===== src/rtl/hlsm_launcher.sv =====
`default_nettype none
// +--------------------------------------------------------------------------+
// | hlsm_launcher : Start/Done initiator for a generated HLSM core.          |
// | Accepts one job, launches the core, captures z/x and the cycle count.    |
// | Optional watchdog: define HLSM_LAUNCH_TIMEOUT_EN.                        |
// | Revision: 1.0                                                            |
// +--------------------------------------------------------------------------+
module hlsm_launcher #(
  parameter int DATA_W  = 32,
  parameter int CYC_W   = 16,
  parameter int TIMEOUT = 1024
) (
  input  logic              Clk,
  input  logic              Rst,
  input  logic              job_valid,
  output logic              job_ready,
  input  logic [DATA_W-1:0] job_a,
  input  logic [DATA_W-1:0] job_b,
  input  logic [DATA_W-1:0] job_c,
  input  logic [DATA_W-1:0] job_start,
  input  logic [DATA_W-1:0] job_inc,
  output logic              core_start,
  output logic [DATA_W-1:0] core_a,
  output logic [DATA_W-1:0] core_b,
  output logic [DATA_W-1:0] core_c,
  output logic [DATA_W-1:0] core_st,
  output logic [DATA_W-1:0] core_inc,
  input  logic              core_done,
  input  logic [DATA_W-1:0] core_z,
  input  logic [DATA_W-1:0] core_x,
  output logic              res_valid,
  input  logic              res_ready,
  output logic [DATA_W-1:0] res_z,
  output logic [DATA_W-1:0] res_x,
  output logic [CYC_W-1:0]  res_cycles,
  output logic              res_timeout,
  output logic              busy
);

  localparam logic [1:0] S_IDLE   = 2'd0;
  localparam logic [1:0] S_ARM    = 2'd1;
  localparam logic [1:0] S_WAIT   = 2'd2;
  localparam logic [1:0] S_RESULT = 2'd3;

  logic [1:0]        state_q, state_d;
  logic              start_q, start_d;
  logic              armed_q, armed_d;
  logic [CYC_W-1:0]  cnt_q, cnt_d, cnt_next;
  logic [DATA_W-1:0] a_q, a_d, b_q, b_d, c_q, c_d, st_q, st_d, inc_q, inc_d;
  logic [DATA_W-1:0] res_z_q, res_z_d, res_x_q, res_x_d;
  logic [CYC_W-1:0]  res_cycles_q, res_cycles_d;
  logic              res_valid_q, res_valid_d;
  logic              done_seen;

  assign done_seen = armed_q & core_done;
  assign cnt_next  = (cnt_q == {CYC_W{1'b1}}) ? cnt_q : cnt_q + CYC_W'(1);

`ifdef HLSM_LAUNCH_TIMEOUT_EN
  logic res_timeout_q, res_timeout_d;
  logic timeout_hit;
  assign timeout_hit = (64'(cnt_q) >= 64'(TIMEOUT));
  assign res_timeout = res_timeout_q;
`else
  // Constant 0; keeps TIMEOUT referenced in builds without the watchdog.
  assign res_timeout = (TIMEOUT < 0);
`endif

  always_comb begin
    state_d      = state_q;
    start_d      = start_q;
    armed_d      = armed_q;
    cnt_d        = cnt_q;
    a_d          = a_q;
    b_d          = b_q;
    c_d          = c_q;
    st_d         = st_q;
    inc_d        = inc_q;
    res_z_d      = res_z_q;
    res_x_d      = res_x_q;
    res_cycles_d = res_cycles_q;
    res_valid_d  = res_valid_q;
`ifdef HLSM_LAUNCH_TIMEOUT_EN
    res_timeout_d = res_timeout_q;
`endif
    case (state_q)
      S_IDLE: begin
        if (job_valid) begin
          a_d     = job_a;
          b_d     = job_b;
          c_d     = job_c;
          st_d    = job_start;
          inc_d   = job_inc;
          start_d = 1'b1;
          armed_d = 1'b0;
          cnt_d   = '0;
`ifdef HLSM_LAUNCH_TIMEOUT_EN
          res_timeout_d = 1'b0;
`endif
          state_d = S_ARM;
        end
      end
      S_ARM: begin
        cnt_d = cnt_next;
        // Done seen high here is left over from the previous job.
        if (!core_done) begin
          armed_d = 1'b1;
          state_d = S_WAIT;
        end
      end
      S_WAIT: begin
        cnt_d = cnt_next;
        if (done_seen) begin
          res_z_d      = core_z;
          res_x_d      = core_x;
          res_cycles_d = cnt_q;
          start_d      = 1'b0;
          res_valid_d  = 1'b1;
          state_d      = S_RESULT;
        end
      end
      default: begin
        if (res_ready) begin
          res_valid_d = 1'b0;
          state_d     = S_IDLE;
        end
      end
    endcase
`ifdef HLSM_LAUNCH_TIMEOUT_EN
    if (timeout_hit && (state_q == S_ARM || (state_q == S_WAIT && !done_seen))) begin
      start_d       = 1'b0;
      res_z_d       = '0;
      res_x_d       = '0;
      res_cycles_d  = cnt_q;
      res_timeout_d = 1'b1;
      res_valid_d   = 1'b1;
      state_d       = S_RESULT;
    end
`endif
  end

  always_ff @(posedge Clk or negedge Rst) begin
    if (!Rst) begin
      state_q      <= S_IDLE;
      start_q      <= 1'b0;
      armed_q      <= 1'b0;
      cnt_q        <= '0;
      a_q          <= '0;
      b_q          <= '0;
      c_q          <= '0;
      st_q         <= '0;
      inc_q        <= '0;
      res_z_q      <= '0;
      res_x_q      <= '0;
      res_cycles_q <= '0;
      res_valid_q  <= 1'b0;
`ifdef HLSM_LAUNCH_TIMEOUT_EN
      res_timeout_q <= 1'b0;
`endif
    end else begin
      state_q      <= state_d;
      start_q      <= start_d;
      armed_q      <= armed_d;
      cnt_q        <= cnt_d;
      a_q          <= a_d;
      b_q          <= b_d;
      c_q          <= c_d;
      st_q         <= st_d;
      inc_q        <= inc_d;
      res_z_q      <= res_z_d;
      res_x_q      <= res_x_d;
      res_cycles_q <= res_cycles_d;
      res_valid_q  <= res_valid_d;
`ifdef HLSM_LAUNCH_TIMEOUT_EN
      res_timeout_q <= res_timeout_d;
`endif
    end
  end

  // Start drops in the very cycle Done is seen so the core never relaunches.
  assign core_start = start_q & ~done_seen;
  // Gated with reset so every output reads 0 while reset is held.
  assign job_ready  = (state_q == S_IDLE) & Rst;
  assign busy       = (state_q != S_IDLE);
  assign core_a     = a_q;
  assign core_b     = b_q;
  assign core_c     = c_q;
  assign core_st    = st_q;
  assign core_inc   = inc_q;
  assign res_z      = res_z_q;
  assign res_x      = res_x_q;
  assign res_cycles = res_cycles_q;
  assign res_valid  = res_valid_q;

endmodule
`default_nettype wire


===== config.mk =====
export PLATFORM = asap7
export DESIGN_NAME = hlsm_launcher
export DESIGN_NICKNAME = d
export VERILOG_FILES = /design/src/rtl/hlsm_launcher.sv
export SDC_FILE = /design/constraint.sdc
export NUM_CORES = 1
export LEC_CHECK = 0
export ABC_AREA = 0
export BUFFER_PORTS_ARGS = -buffer_cell BUFx2_ASAP7_75t_R
export CAP_MARGIN = 20
export CELL_PAD_IN_SITES_DETAIL_PLACEMENT = 1
export CELL_PAD_IN_SITES_GLOBAL_PLACEMENT = 1
export CORE_MARGIN = 2.5
export CORE_UTILIZATION = 35
export CORNER = BC
export CTS_BUF_LIST = BUFx8_ASAP7_75t_R
export CTS_CLUSTER_SIZE = 20
export DETAILED_ROUTE_END_ITERATION = 10
export PLACE_DENSITY = 0.75
export SYNTH_ARGS = -nofsm -noshare
export SYNTH_HDL_FRONTEND = slang
export SYNTH_SLANG_ARGS = --single-unit

===== constraint.sdc =====
# times in ps, capacitances in fF
create_clock -name Clk -period 230 [get_ports Clk]
set_clock_uncertainty 10 [all_clocks]
set_input_delay 23 -clock Clk [delete_from_list [all_inputs] [get_ports Clk]]
set_output_delay 23 -clock Clk [all_outputs]
set_load 5 [all_outputs]

===== asap7_excerpts/config.mk =====
# From asap7/config.mk (excerpt)
# A value set with ?= is a default, which the design's own settings replace.
export DONT_USE_CELLS          = *x1p*_ASAP7* *xp*_ASAP7*
export DONT_USE_CELLS          += SDF* ICG*
export MIN_ROUTING_LAYER       ?= M2
export MIN_CLK_ROUTING_LAYER   ?= M4
export MAX_ROUTING_LAYER       ?= M7

===== asap7_excerpts/tech.lef =====
# From asap7/lef/asap7_tech_1x_201209.lef (excerpt)
LAYER M2
  TYPE ROUTING ;
  DIRECTION HORIZONTAL ;
  WIDTH 0.018 ;
  PITCH 0.045 0.036 ;
END M2
LAYER M3
  TYPE ROUTING ;
  DIRECTION VERTICAL ;
  PITCH 0.036 ;
  WIDTH 0.018 ;
END M3
LAYER M4
  TYPE ROUTING ;
  DIRECTION HORIZONTAL ;
  PITCH 0.048 ;
  WIDTH 0.024 ;
END M4
LAYER M5
  TYPE ROUTING ;
  DIRECTION VERTICAL ;
  PITCH 0.048 ;
  WIDTH 0.024 ;
END M5
LAYER M6
  TYPE ROUTING ;
  DIRECTION HORIZONTAL ;
  PITCH 0.064 ;
  WIDTH 0.032 ;
END M6
LAYER M7
  TYPE ROUTING ;
  DIRECTION VERTICAL ;
  PITCH 0.064 ;
  WIDTH 0.032 ;
  TYPE ROUTING ;
  DIRECTION VERTICAL ;
END M7
# From asap7/lef/asap7sc7p5t_28_R_1x_220121a.lef (excerpt)
SITE asap7sc7p5t
  CLASS CORE ;
  SIZE 0.054 BY 0.270 ;
END asap7sc7p5t

===== asap7_excerpts/setRC.tcl =====
# From asap7/setRC.tcl (excerpt)
# Resistance in kohm and capacitance in fF, per um of wire. Final timing uses extracted values instead.
set_layer_rc -layer M2 -resistance 4.62311E-02 -capacitance 1.84542E-01
set_layer_rc -layer M3 -resistance 3.63251E-02 -capacitance 1.53955E-01
set_layer_rc -layer M4 -resistance 2.03083E-02 -capacitance 1.89434E-01
set_layer_rc -layer M5 -resistance 1.93005E-02 -capacitance 1.71593E-01
set_layer_rc -layer M6 -resistance 1.18619E-02 -capacitance 1.76146E-01
set_layer_rc -layer M7 -resistance 1.25311E-02 -capacitance 1.47030E-01
set_wire_rc -signal -resistance 3.23151E-02 -capacitance 1.73323E-01
set_wire_rc -clock -resistance 5.13971E-02 -capacitance 1.44549E-01

===== asap7_excerpts/cells.lib =====
/* Parts of the Liberty data used for synthesis and timing (excerpt, values as in the source). It
   holds, for a selection of cell families, the type with the most instances after synthesis of the
   first run. Some cells of the worst setup path after layout of the first run are included. Some of
   that path's arcs have their delay table, with only the index points near the path's slews and
   loads. The other tables are samples, cut to their first index points. All files have the units
   and conditions of the first. Other cells, attributes and tables are omitted. */
/* asap7/lib/NLDM/asap7sc7p5t_AO_RVT_FF_nldm_211120.lib.gz */
library (asap7sc7p5t_AO_RVT_FF_nldm_211120) {
  delay_model : table_lookup;
  capacitive_load_unit (1,ff);
  leakage_power_unit : "1pW";
  time_unit : "1ps";
  voltage_unit : "1V";
  input_threshold_pct_fall : 50;
  input_threshold_pct_rise : 50;
  nom_temperature : 0;
  nom_voltage : 0.77;
  output_threshold_pct_fall : 50;
  output_threshold_pct_rise : 50;
  slew_lower_threshold_pct_fall : 10;
  slew_lower_threshold_pct_rise : 10;
  slew_upper_threshold_pct_fall : 90;
  slew_upper_threshold_pct_rise : 90;
  operating_conditions (PVT_0P77V_0C) {
    process : 1;
    temperature : 0;
    voltage : 0.77;
  }
  cell (AO21x1_ASAP7_75t_R) {
    area : 0.08748;
    leakage_power () {
      value : 82.0151;
    }
    pin (Y) {
      direction : output;
      function : "(A1 * A2) + (B)";
    }
    pin (A1) {
      direction : input;
      capacitance : 0.620008;
    }
    pin (A2) {
      direction : input;
      capacitance : 0.634173;
    }
    pin (B) {
      direction : input;
      capacitance : 0.634463;
    }
  }
}
/* asap7/lib/NLDM/asap7sc7p5t_INVBUF_RVT_FF_nldm_220122.lib.gz */
library (asap7sc7p5t_INVBUF_RVT_FF_nldm_211120) {
  lu_table_template (delay_template_7x7_x1) {
    variable_1 : input_net_transition;
    variable_2 : total_output_net_capacitance;
  }
  cell (BUFx2_ASAP7_75t_R) {
    area : 0.0729;
    pin (Y) {
      direction : output;
      function : "A";
      timing () {
        related_pin : "A";
        timing_sense : positive_unate;
        timing_type : combinational;
        cell_rise (delay_template_7x7_x1) {
          index_1 ("5, 10, 20");
          index_2 ("1.44, 2.88, 5.76");
          values ( \
            "12.833, 15.1458, 19.2469", \
            "14.375, 16.6819, 20.7855", \
            "17.1077, 19.4002, 23.4934" \
          );
        }
      }
    }
    pin (A) {
      direction : input;
      capacitance : 0.577042;
    }
  }
  cell (INVx1_ASAP7_75t_R) {
    area : 0.04374;
    leakage_power () {
      value : 32.6162;
    }
    pin (Y) {
      direction : output;
      function : "!A";
      timing () {
        related_pin : "A";
        timing_sense : negative_unate;
        timing_type : combinational;
        cell_rise (delay_template_7x7_x1) {
          index_1 ("5, 10, 20");
          index_2 ("1.44, 2.88, 5.76");
          values ( \
            "7.10554, 10.9386, 18.4988", \
            "8.77241, 12.5882, 20.1878", \
            "11.5546, 16.0743, 23.6779" \
          );
        }
      }
    }
    pin (A) {
      direction : input;
      capacitance : 0.683716;
    }
  }
}
/* asap7/lib/NLDM/asap7sc7p5t_SIMPLE_RVT_FF_nldm_211120.lib.gz */
library (asap7sc7p5t_SIMPLE_RVT_FF_nldm_250407) {
  lu_table_template (delay_template_7x7) {
    variable_1 : input_net_transition;
    variable_2 : total_output_net_capacitance;
  }
  cell (AND2x2_ASAP7_75t_R) {
    area : 0.08748;
    cell_leakage_power : 91.3895;
    leakage_power () {
      value : 91.3895;
    }
    pin (Y) {
      direction : output;
      function : "(A * B)";
    }
    pin (A) {
      direction : input;
      capacitance : 0.565527;
    }
    pin (B) {
      direction : input;
      capacitance : 0.577011;
    }
  }
  cell (AND4x2_ASAP7_75t_R) {
    area : 0.11664;
    pin (Y) {
      direction : output;
      function : "(A * B * C * D)";
      timing () {
        related_pin : "C";
        timing_sense : positive_unate;
        timing_type : combinational;
        cell_rise (delay_template_7x7) {
          index_1 ("10, 20, 40");
          index_2 ("2.88, 5.76, 11.52");
          values ( \
            "30.035, 35.3594, 44.3391", \
            "31.4812, 36.802, 45.783", \
            "34.1187, 39.4937, 48.5091" \
          );
        }
      }
    }
    pin (A) {
      direction : input;
      capacitance : 0.656848;
    }
    pin (B) {
      direction : input;
      capacitance : 0.613642;
    }
    pin (C) {
      direction : input;
      capacitance : 0.611367;
    }
    pin (D) {
      direction : input;
      capacitance : 0.629098;
    }
  }
}
/* asap7/lib/NLDM/asap7sc7p5t_SEQ_RVT_FF_nldm_220123.lib */
library (asap7sc7p5t_SEQ_RVT_FF_nldm_220123) {
  lu_table_template (delay_template_7x7) {
    variable_1 : input_net_transition;
    variable_2 : total_output_net_capacitance;
  }
  power_lut_template (passive_power_template_7x1) {
    variable_1 : input_transition_time;
  }
  cell (DFFASRHQNx1_ASAP7_75t_R) {
    area : 0.37908;
    leakage_power () {
      value : 190.671;
    }
    pin (QN) {
      direction : output;
      function : "IQN";
      timing () {
        related_pin : "CLK";
        timing_sense : non_unate;
        timing_type : rising_edge;
        cell_fall (delay_template_7x7) {
          index_1 ("5, 10, 20");
          index_2 ("0.72, 1.44, 2.88, 5.76");
          values ( \
            "36.5224, 40.4407, 46.7566, 56.3899", \
            "38.0546, 41.9779, 48.2945, 57.9249", \
            "40.8568, 44.7739, 51.0991, 60.73" \
          );
        }
      }
    }
    pin (CLK) {
      direction : input;
      capacitance : 0.503152;
      internal_power () {
        when : "(!D * !RESETN * !SETN * !QN)";
        rise_power (passive_power_template_7x1) {
          index_1 ("5, 10");
          values ( \
            "0.3345, 0.32966" \
          );
        }
      }
    }
    pin (D) {
      direction : input;
      capacitance : 0.623429;
    }
    pin (RESETN) {
      direction : input;
      capacitance : 0.802909;
    }
    pin (SETN) {
      direction : input;
      capacitance : 1.16446;
    }
    ff (IQN,IQNN) {
      clear : "!SETN";
      clocked_on : "CLK";
      next_state : "!D";
      preset : "!RESETN";
    }
  }
}

**Use of the excerpt's cells after synthesis of the first run**

Cells by type:

| cell | number | area of all instances (sq um) |
|---|---|---|
| DFFASRHQNx1 | 261 | 98.940 |
| INVx1 | 261 | 11.416 |
| AO21x1 | 231 | 20.208 |
| AND2x2 | 229 | 20.033 |
| BUFx2 | 58 | 4.228 |
| types not in the excerpt (27) | 122 | 13.035 |
| total | 1162 | 167.860 |

**Worst setup path after layout of the first run, arc by arc**

With extracted wires. A load is pins plus wire; the timer also models wire resistance, so a delay can differ from the table's value at that load.

- Kind: register to register
- Clock arrival at the launching flip-flop: 62.0 ps

Arcs:

| cell | timing arc | edge in and out | input wire delay (ps) | input slew (ps) | load (fF) | arc delay (ps) | output arrival (ps) |
|---|---|---|---|---|---|---|---|
| DFFASRHQNx1 | CLK to QN | rise to fall | 0.0 | 11.6 | 2.34 | 46.3 | 108.3 |
| BUFx6f | A to Y | fall to fall | 0.1 | 24.5 | 8.08 | 19.6 | 128.0 |
| INVx1 | A to Y | fall to rise | 0.8 | 12.0 | 3.05 | 13.6 | 142.5 |
| AND4x2 | C to Y | rise to rise | 0.2 | 21.2 | 4.56 | 34.3 | 176.9 |
| BUFx6f | A to Y | rise to rise | 1.3 | 23.2 | 27.30 | 19.8 | 198.0 |
| AND2x2 | B to Y | rise to rise | 18.2 | 63.6 | 1.08 | 24.2 | 240.4 |
| BUFx2 | A to Y | rise to rise | 0.1 | 8.8 | 0.79 | 12.9 | 253.5 |
| AO21x1 | B to Y | rise to rise | 0.1 | 5.7 | 1.20 | 11.9 | 265.4 |

- Data arrival time: 265.6 ps
- Data required time: 267.9 ps
- Setup slack: 2.3 ps

==> summary.txt, run 1 <==
Status
  • Result of the run: finished clean

Drt
  • Number of search-and-repair iterations in the first detailed-routing pass: 4
  • Wire per inst: approximately 2.8 um
  • Routed wire length on M4: 883 um
  • Starting DRC count in detailed routing: 455
  • Vias per cell: 6.36
  • Residual DRC count: 0
  • Sum of routed wire length over all layers: around 7900 um
  • Number of nets with antenna violations after routing: 0
  • Via count: 17,600
  • Routed M2 length: roughly 2300 um
  • M3 routed WL: 4050 um

Finish
  • Area of all sequential standard cells: slightly below 100 um2
  • Fill cells: 3,705
  • Layout overhead on the synthesized area: 64.5%
  • Diode insertion count for antenna repair: 0
  • Most common cell after layout, fill and taps aside: BUFx2
  • Post-layout instance count excluding filler cells: between 2,000 and 3,000
  • Share of layout cells above drive strength 1: 0.584
  • Commonest non-fill, non-tap cells in the layout: BUFx2 (1,155), INVx1 (272), DFFASRHQNx1 (261), TIEHIx1 (261), AO21x1 (231)
  • Total area of multi-input combinational cells: 52.4 um2
  • Final net count: ~2,800

Power and ir drop
  • Net switching power: 4.13 mW
  • Static leakage: 143 nW
  • PwrDens: 35,500 mW/mm2
  • Share of total power in the clock network: 0.151
  • Switching part of the total: 0.421
  • Part of the total power dissipated in combinational logic: 0.536
  • Worst voltage drop across the vdd grid: between 15 and 20 mV
  • Internal power contribution: 5.68 mW
  • Reg power frac: 0.313

Synthesis
  • Dominant cells by area after synthesis: DFFASRHQNx1 (59%), AO21x1 (12%), AND2x2 (12%)
  • Avg Cell Area, Syn: 0.144 um2
  • Synthesized netlist cell count: approximately 1,200
  • Synthesized area: 168 um2
  • Sequential share of the synthesized area: 0.589
  • Cell type contributing the most total cell area after synthesis: DFFASRHQNx1
  • Number of synthesized register bits: 261
  • Yosys warning total: 1
  • Count of distinct cell types in the synthesized netlist: 32
  • Portion of synthesized cell area occupied by the leading cell type: 0.589

Worst hold path
  • Worst min path class: in -> reg
  • Worst hold stages: 5
  • Hold wc startpoint: core_done
  • End point of the worst hold path: state_q[1]

Setup path
  • Number of buffers and inverters on the critical path: 4
  • Cell chain of the critical path: BUFx6f, INVx1, AND4x2, BUFx6f, AND2x2, BUFx2, AO21x1
  • Critical Path AT: around 270 ps
  • Reg-to-reg critical path startpoint: state_q[1]
  • Worst r2r dst: res_z[8]
  • Required time worst endpoint: 268 ps
  • Crit path launch type: flop
  • Type of the worst setup path: reg -> reg
  • Highest-delay cell along the critical path: DFFASRHQNx1
  • Peak fanout along the critical path: 35
  • Most frequent CP cell: BUFx6f
  • Slack of the worst reg-to-reg path: about 2.3 ps
  • Worst Reg-to-Reg Cells: 7
  • Cell family with the largest share of critical-path delay: buffers and inverters
  • Maximum cell stage delay along the critical path: 46 ps
  • Type of element capturing the critical path: flop

Timing
  • Final clock period utilization by the worst path: 0.990
  • Tmin final: between 200 and 250 ps
  • Slew at the pin closest to its max-slew limit: 137 ps
  • Setup repair after global routing missed its margin: no
  • Worst slew margin relative to its limit: 0.572
  • Setup Viol. Count Final: 0
  • Accumulated negative setup slack: 0 ps
  • Hold Violations, Final: 0
  • FMAX: 4.39 GHz
  • Slew Limit Fails: 0

Floorplanning
  • Die area: 724 um2
  • Boundary pin count: 474
  • Horiz. Die Dim: 26.9 um
  • Core area: 471 um2
  • Die Y-Extent: 26.9 um
  • Row count: 80
  • Initial standard-cell utilization of the core: 0.356

CTS
  • Sinks on Clock Net: about 260
  • Number of buffers created by CTS: 34
  • Root buf cell: BUFx8
  • Clock latency of the later-clocked register in the worst-skew pair: about 62 ps
  • Clock slew seen by the registers of the worst setup and hold paths: 12 ps
  • Buffer levels on the longest clock path: 3
  • CTS tree: built
  • Max H-tree Level: 2

Job
  • Max-cap check violation count: 0

Placement
  • Number of port buffers: roughly 470
  • Placed Instances: 2,028
  • Estimated wirelength of the detail-placed design: 4330 um
  • Final weighted congestion of routability-driven global placement: ~0.56

GRT
  • Global-route congestion overflow total: 0
  • Largest net degree at the start of global routing: 67
  • Total routing usage reported by global routing: 0.106
  • Number of global-route vias before repair: 15,500
  • Global-route wire length before repair: 9570 um
through the flow:
stage	instance area (um2)	worst slack [ps]	hold WS (ps)	utilization	power, mW
CTS	256	7.63	-28.0	0.544	9.44
floorplan	179	7.49	-3.90	-	6.34
global placement	218	13.8	20.3	0.462	7.69
global route	276	1.39	-0.204	0.586	10.1
finish	276	2.31	5.13	0.586	9.81
detailed placement	218	10.3	19.6	0.462	7.74
final cells by class:
| type | count | area share |
|---|---|---|
| clock buffers | 41 | 0.0260 |
| clock inverters | 13 | 0.00238 |
| inverters | 261 | 0.0413 |
| multi-input cells | 573 | 0.190 |
| flip-flops and latches | 261 | 0.358 |
| well taps | 160 | 0.0169 |
| tie cells | 262 | 0.0415 |
| repair buffers | 1201 | 0.324 |
sequential cells by signal (all words and copies together), names as in the netlist:
signal / count
state_q: 2
cnt_q: 16
start_q: 1
core_st: 32
res_z: 32
res_cycles: 16
core_inc: 32
core_c: 32
armed_q: 1
res_valid: 1
res_x: 32
core_b: 32
core_a: 32
what timing repair did:
action	4_1_cts	5_1_grt
hold endpoints to repair	331	91
setup endpoints to repair	1	27
setup buffers	4	1
hold buffers	419	265
pin swaps	0	1
gates resized for setup	0	2
gates cloned	0	1
power by group through the flow:
stage,Sequential [mW],Clock [mW],Combinational [mW]
after floorplan,3.02,0,3.32
after CTS,3.02,1.46,4.96
final,3.07,1.48,5.26
after detailed placement,3.07,0,4.68
after global routing,3.10,1.54,5.44
after global placement,3.05,0,4.64
worst min-delay path: stages:
cell and delay (ps):
BUFx2 11, BUFx2 15, BUFx2 15, NOR2x1 8, OA21x2 17
logic make-up (layout without fill, tap and decap cells):
| group | Yosys count | after routing | share of synthesized area |
|---|---|---|---|
| AOI/OAI and AO/OA | 275 | 275 | 0.151 |
| xor gates and xnor gates | 2 | 2 | 0.00191 |
| buffers and inverters | 327 | 1516 | 0.0995 |
| DFF | 261 | 261 | 0.589 |
| other | 2 | 262 | 0.000521 |
| and+or+nand+nor | 295 | 296 | 0.158 |
per-layer routing:
layer / track usage / part of all wire
M7: 0 / 0
M6: 0 / 0
M5: 0.0573 / 0.082
M4: 0.0498 / 0.11
M3: 0.224 / 0.52
M2: 0.190 / 0.29
Yosys cell counts:
library cell,number
AND5x1,2
OR5x2,1
TIEHIx1,1
OR4x1,6
AOI21x1,5
AO221x2,5
AND3x1,5
XNOR2x2,1
INVx1,261
NAND2x2,1
BUFx2,58
OA211x2,3
OR4x2,4
NOR2x1,8
OAI21x1,4
BUFx6f,6
NOR3x1,2
DFFASRHQNx1,261
OR3x1,5
OA22x2,2
OR2x2,5
AND4x1,7
TIELOx1,1
OR5x1,2
BUFx3,2
AO21x1,231
OR3x4,1
OA21x2,24
OAI22x1,1
XOR2x2,1
AND2x2,229
NAND2x1,17
how the worst max path moves through the flow:
| stage | startpoint | endpoint | slack [ps] | cells after the start |
|---|---|---|---|---|
| after detailed placement | state_q[1] | cnt_q[14] | 10 | 4 |
| after global routing | state_q[1] | res_z[8] | 1 | 7 |
| after global placement | state_q[1] | cnt_q[1] | 14 | 4 |
| after floorplan | cnt_q[9] | cnt_q[9] | 7 | 6 |
| final | state_q[1] | res_z[8] | 2 | 7 |
| after CTS | state_q[0] | core_st[20] | 8 | 7 |
(Power assumes the default switching activity.)
==> inputs of run 2 (changes only) <==
--- a/config.mk
+++ b/config.mk
@@ -11,12 +11,12 @@
 export CELL_PAD_IN_SITES_DETAIL_PLACEMENT = 1
 export CELL_PAD_IN_SITES_GLOBAL_PLACEMENT = 1
 export CORE_MARGIN = 2.5
-export CORE_UTILIZATION = 35
+export CORE_UTILIZATION = 37
 export CORNER = BC
 export CTS_BUF_LIST = BUFx8_ASAP7_75t_R
 export CTS_CLUSTER_SIZE = 20
 export DETAILED_ROUTE_END_ITERATION = 10
-export PLACE_DENSITY = 0.75
+export PLACE_DENSITY = 0.78
 export SYNTH_ARGS = -nofsm -noshare
 export SYNTH_HDL_FRONTEND = slang
 export SYNTH_SLANG_ARGS = --single-unit
==> run 2 against run 1 <==
Effect of this change:
- the flow now finishes with violations (negative setup slack)
- final cell count about the same
- sequential cell count unchanged
- worst setup slack worse by 7.0 ps
- die area down 4.4%
- non-clock buffer count up 4
- final area about the same
==> summary.txt, run 2 (synthesis results as in run 1) <==
Drt
  • Number of search-and-repair iterations in the first detailed-routing pass: 4 (unchanged)
  • Starting DRC count in detailed routing: 323 (was 455)
  • Number of nets with antenna violations after routing: 0 (unchanged)
  • Routed wire length on M4: 1070 um (was 883 um)
  • M3 routed WL: 4390 um (was 4050 um)
  • Sum of routed wire length over all layers: 8430 um (was 7850 um)
  • Via count: 17,900 (was 17,600)
  • Routed M2 length: 2330 um (was 2270 um)
  • Vias per cell: 6.46 (was 6.36)
  • Wire per inst: 3.04 um (was 2.83 um)
  • Residual DRC count: 0 (unchanged)

Floorplanning
  • Initial standard-cell utilization of the core: 0.376 (was 0.356)
  • Core area: 447 um2 (was 471 um2)
  • Row count: 78 (was 80)
  • Horiz. Die Dim: 26.3 um (was 26.9 um)
  • Die area: 692 um2 (was 724 um2)
  • Boundary pin count: 474 (unchanged)
  • Die Y-Extent: 26.3 um (was 26.9 um)

Power and ir drop
  • Worst voltage drop across the vdd grid: 16.0 mV (was 17.1 mV)
  • Post-layout power: 9.88 mW (was 9.81 mW)
  • PwrDens: 35,800 mW/mm2 (was 35,500 mW/mm2)
  • Static leakage: 142 nW (was 143 nW)

GRT
  • Number of global-route vias before repair: 15,700 (was 15,500)
  • Global-route wire length before repair: 10,200 um (was 9570 um)
  • Global-route congestion overflow total: 0 (unchanged)
  • Total routing usage reported by global routing: 0.118 (was 0.106)
  • Largest net degree at the start of global routing: 65 (was 67)

Setup path
  • Worst Reg-to-Reg Cells: 6 (was 7)
  • Number of buffers and inverters on the critical path: 3 (was 4)
  • Worst r2r dst: core_st[2] (was res_z[8])
  • Type of element capturing the critical path: flop (unchanged)
  • Reg-to-reg critical path startpoint: state_q[1] (unchanged)
  • Required time worst endpoint: 270 ps (was 268 ps)
  • Highest-delay cell along the critical path: DFFASRHQNx1 (unchanged)
  • Peak fanout along the critical path: 64 (was 35)
  • Cell family with the largest share of critical-path delay: simple AND/OR/NAND/NOR gates (was buffers and inverters)
  • Slack of the worst reg-to-reg path: -5 ps (was 2 ps)
  • Maximum cell stage delay along the critical path: 44 ps (was 46 ps)
  • Cell chain of the critical path: BUFx3, AND3x2, BUFx24, AND2x2, BUFx2, AO21x1 (was BUFx6f, INVx1, AND4x2, BUFx6f, AND2x2, BUFx2, AO21x1)
  • Critical Path AT: 275 ps (was 266 ps)
  • Crit path launch type: flop (unchanged)
  • Type of the worst setup path: reg -> reg (unchanged)

CTS
  • Buffer levels on the longest clock path: 3 (unchanged)
  • Sinks on Clock Net: 261 (unchanged)
  • Number of buffers created by CTS: 31 (was 34)
  • Max H-tree Level: 1 (was 2)
  • Clock latency of the later-clocked register in the worst-skew pair: 66 ps (was 62 ps)
  • Clock slew seen by the registers of the worst setup and hold paths: 15 ps (was 12 ps)
  • CTS tree: built (unchanged)
  • Root buf cell: BUFx8 (unchanged)
  • Quantity of gates resized following cts: 0 (unchanged)

Job
  • Max-cap check violation count: 0 (unchanged)

Timing
  • Setup Viol. Count Final: 24 (was 0)
  • Tmin final: 235 ps (was 228 ps)
  • FMAX: 4.26 GHz (was 4.39 GHz)
  • Slew Limit Fails: 0 (unchanged)
  • Accumulated negative setup slack: -43.9 ps (was 0 ps)
  • Setup repair after global routing missed its margin: no (unchanged)
  • Slack of the critical path: -4.68 ps (was 2.31 ps)
  • Hold Violations, Final: 0 (unchanged)
  • Slew at the pin closest to its max-slew limit: 128 ps (was 137 ps)
  • Worst slew margin relative to its limit: 0.600 (was 0.572)
  • Final clock period utilization by the worst path: 1.02 (was 0.990)

Worst hold path
  • End point of the worst hold path: res_z[11] (was state_q[1])
  • Worst hold stages: 6 (was 5)
  • Hold wc startpoint: core_z[11] (was core_done)
  • Worst min path class: in -> reg (unchanged)

Finish
  • Diode insertion count for antenna repair: 0 (unchanged)
  • Layout overhead on the synthesized area: 64.3% (was 64.5%)
  • Utilization of the core after routing: 0.617 (was 0.586)
  • Share of layout cells above drive strength 1: 0.584 (about the same)
  • Commonest non-fill, non-tap cells in the layout: BUFx2 (1,158), INVx1 (273), DFFASRHQNx1 (261), TIEHIx1 (261), AO21x1 (231) (was BUFx2 (1,155), INVx1 (272), DFFASRHQNx1 (261), TIEHIx1 (261), AO21x1 (231))
  • Final instance area: 276 um2 (about the same)
  • Final net count: 2,823 (unchanged)
  • Most common cell after layout, fill and taps aside: BUFx2 (unchanged)

Placement
  • Number of port buffers: 472 (unchanged)
  • Final weighted congestion of routability-driven global placement: 0.565 (was 0.559)
  • Worst-case setup slack after placement: 21.4 ps (was 10.3 ps)
  • Estimated wirelength of the detail-placed design: 4260 um (was 4330 um)
  • Post-DP Area: 218 um2 (about the same)

Status
  • Result of the run: finished with violations (was finished clean)
  • Violations in the final reports: negative setup slack
[run 2: where the power goes]
part	switching (mW)	leakage, nW	internal, mW
Sequential	0.336	29.4	2.76
Clock	0.683	6.48	0.801
Combinational	3.22	106	2.08
[run 2: per-stage QoR]
step	instances	hold WS, ps
floorplan	1422	-3.90
global placement	2028	20.2
detailed placement	2028	20.1
CTS	2506	-31.1
global route	2774	3.73
finish	2774	5.44
[run 2: final cells by class]
cell class	count	area (um2)
clock buffers	40	7.00
clock inverters	17	0.846
fillers	3654	171
inverters	261	11.4
multi-input cells	572	52.2
flip-flops and latches	261	98.9
well taps	156	4.55
tie cells	262	11.5
repair buffers	1205	89.4
[run 2: how the worst max path moves through the flow]
stage / start / to / slack (ps) / cells after the start
after global placement: state_q[1] / cnt_q[9] / 22 / 4
after floorplan: cnt_q[9] / cnt_q[9] / 7 / 6
after global routing: state_q[0] / busy / 0.8 / 4
after CTS: state_q[0] / busy / 7 / 4
after detailed placement: state_q[1] / cnt_q[9] / 21 / 4
final: state_q[1] / core_st[2] / -5 / 6
[run 2: layer usage]
metal,up-vias,share of wire,GRT usage
M1,6134,-,-
M5,0,0.077,0.0633
M2,9687,0.28,0.205
M6,0,0,0
M4,414,0.13,0.0619
M3,1683,0.52,0.248
M7,-,0,0
[run 2: what timing repair did]
action                     in CTS  in global routing
hold buffers                  419                268
setup endpoints to repair       1                  0
setup buffers                   2                  0
hold endpoints to repair      444                 93
[run 2: worst min-delay path, cell delays in order]
cell	delay, ps
BUFx2	11
BUFx2	12
BUFx2	12
AND2x2	13
BUFx2	12
AO21x1	12
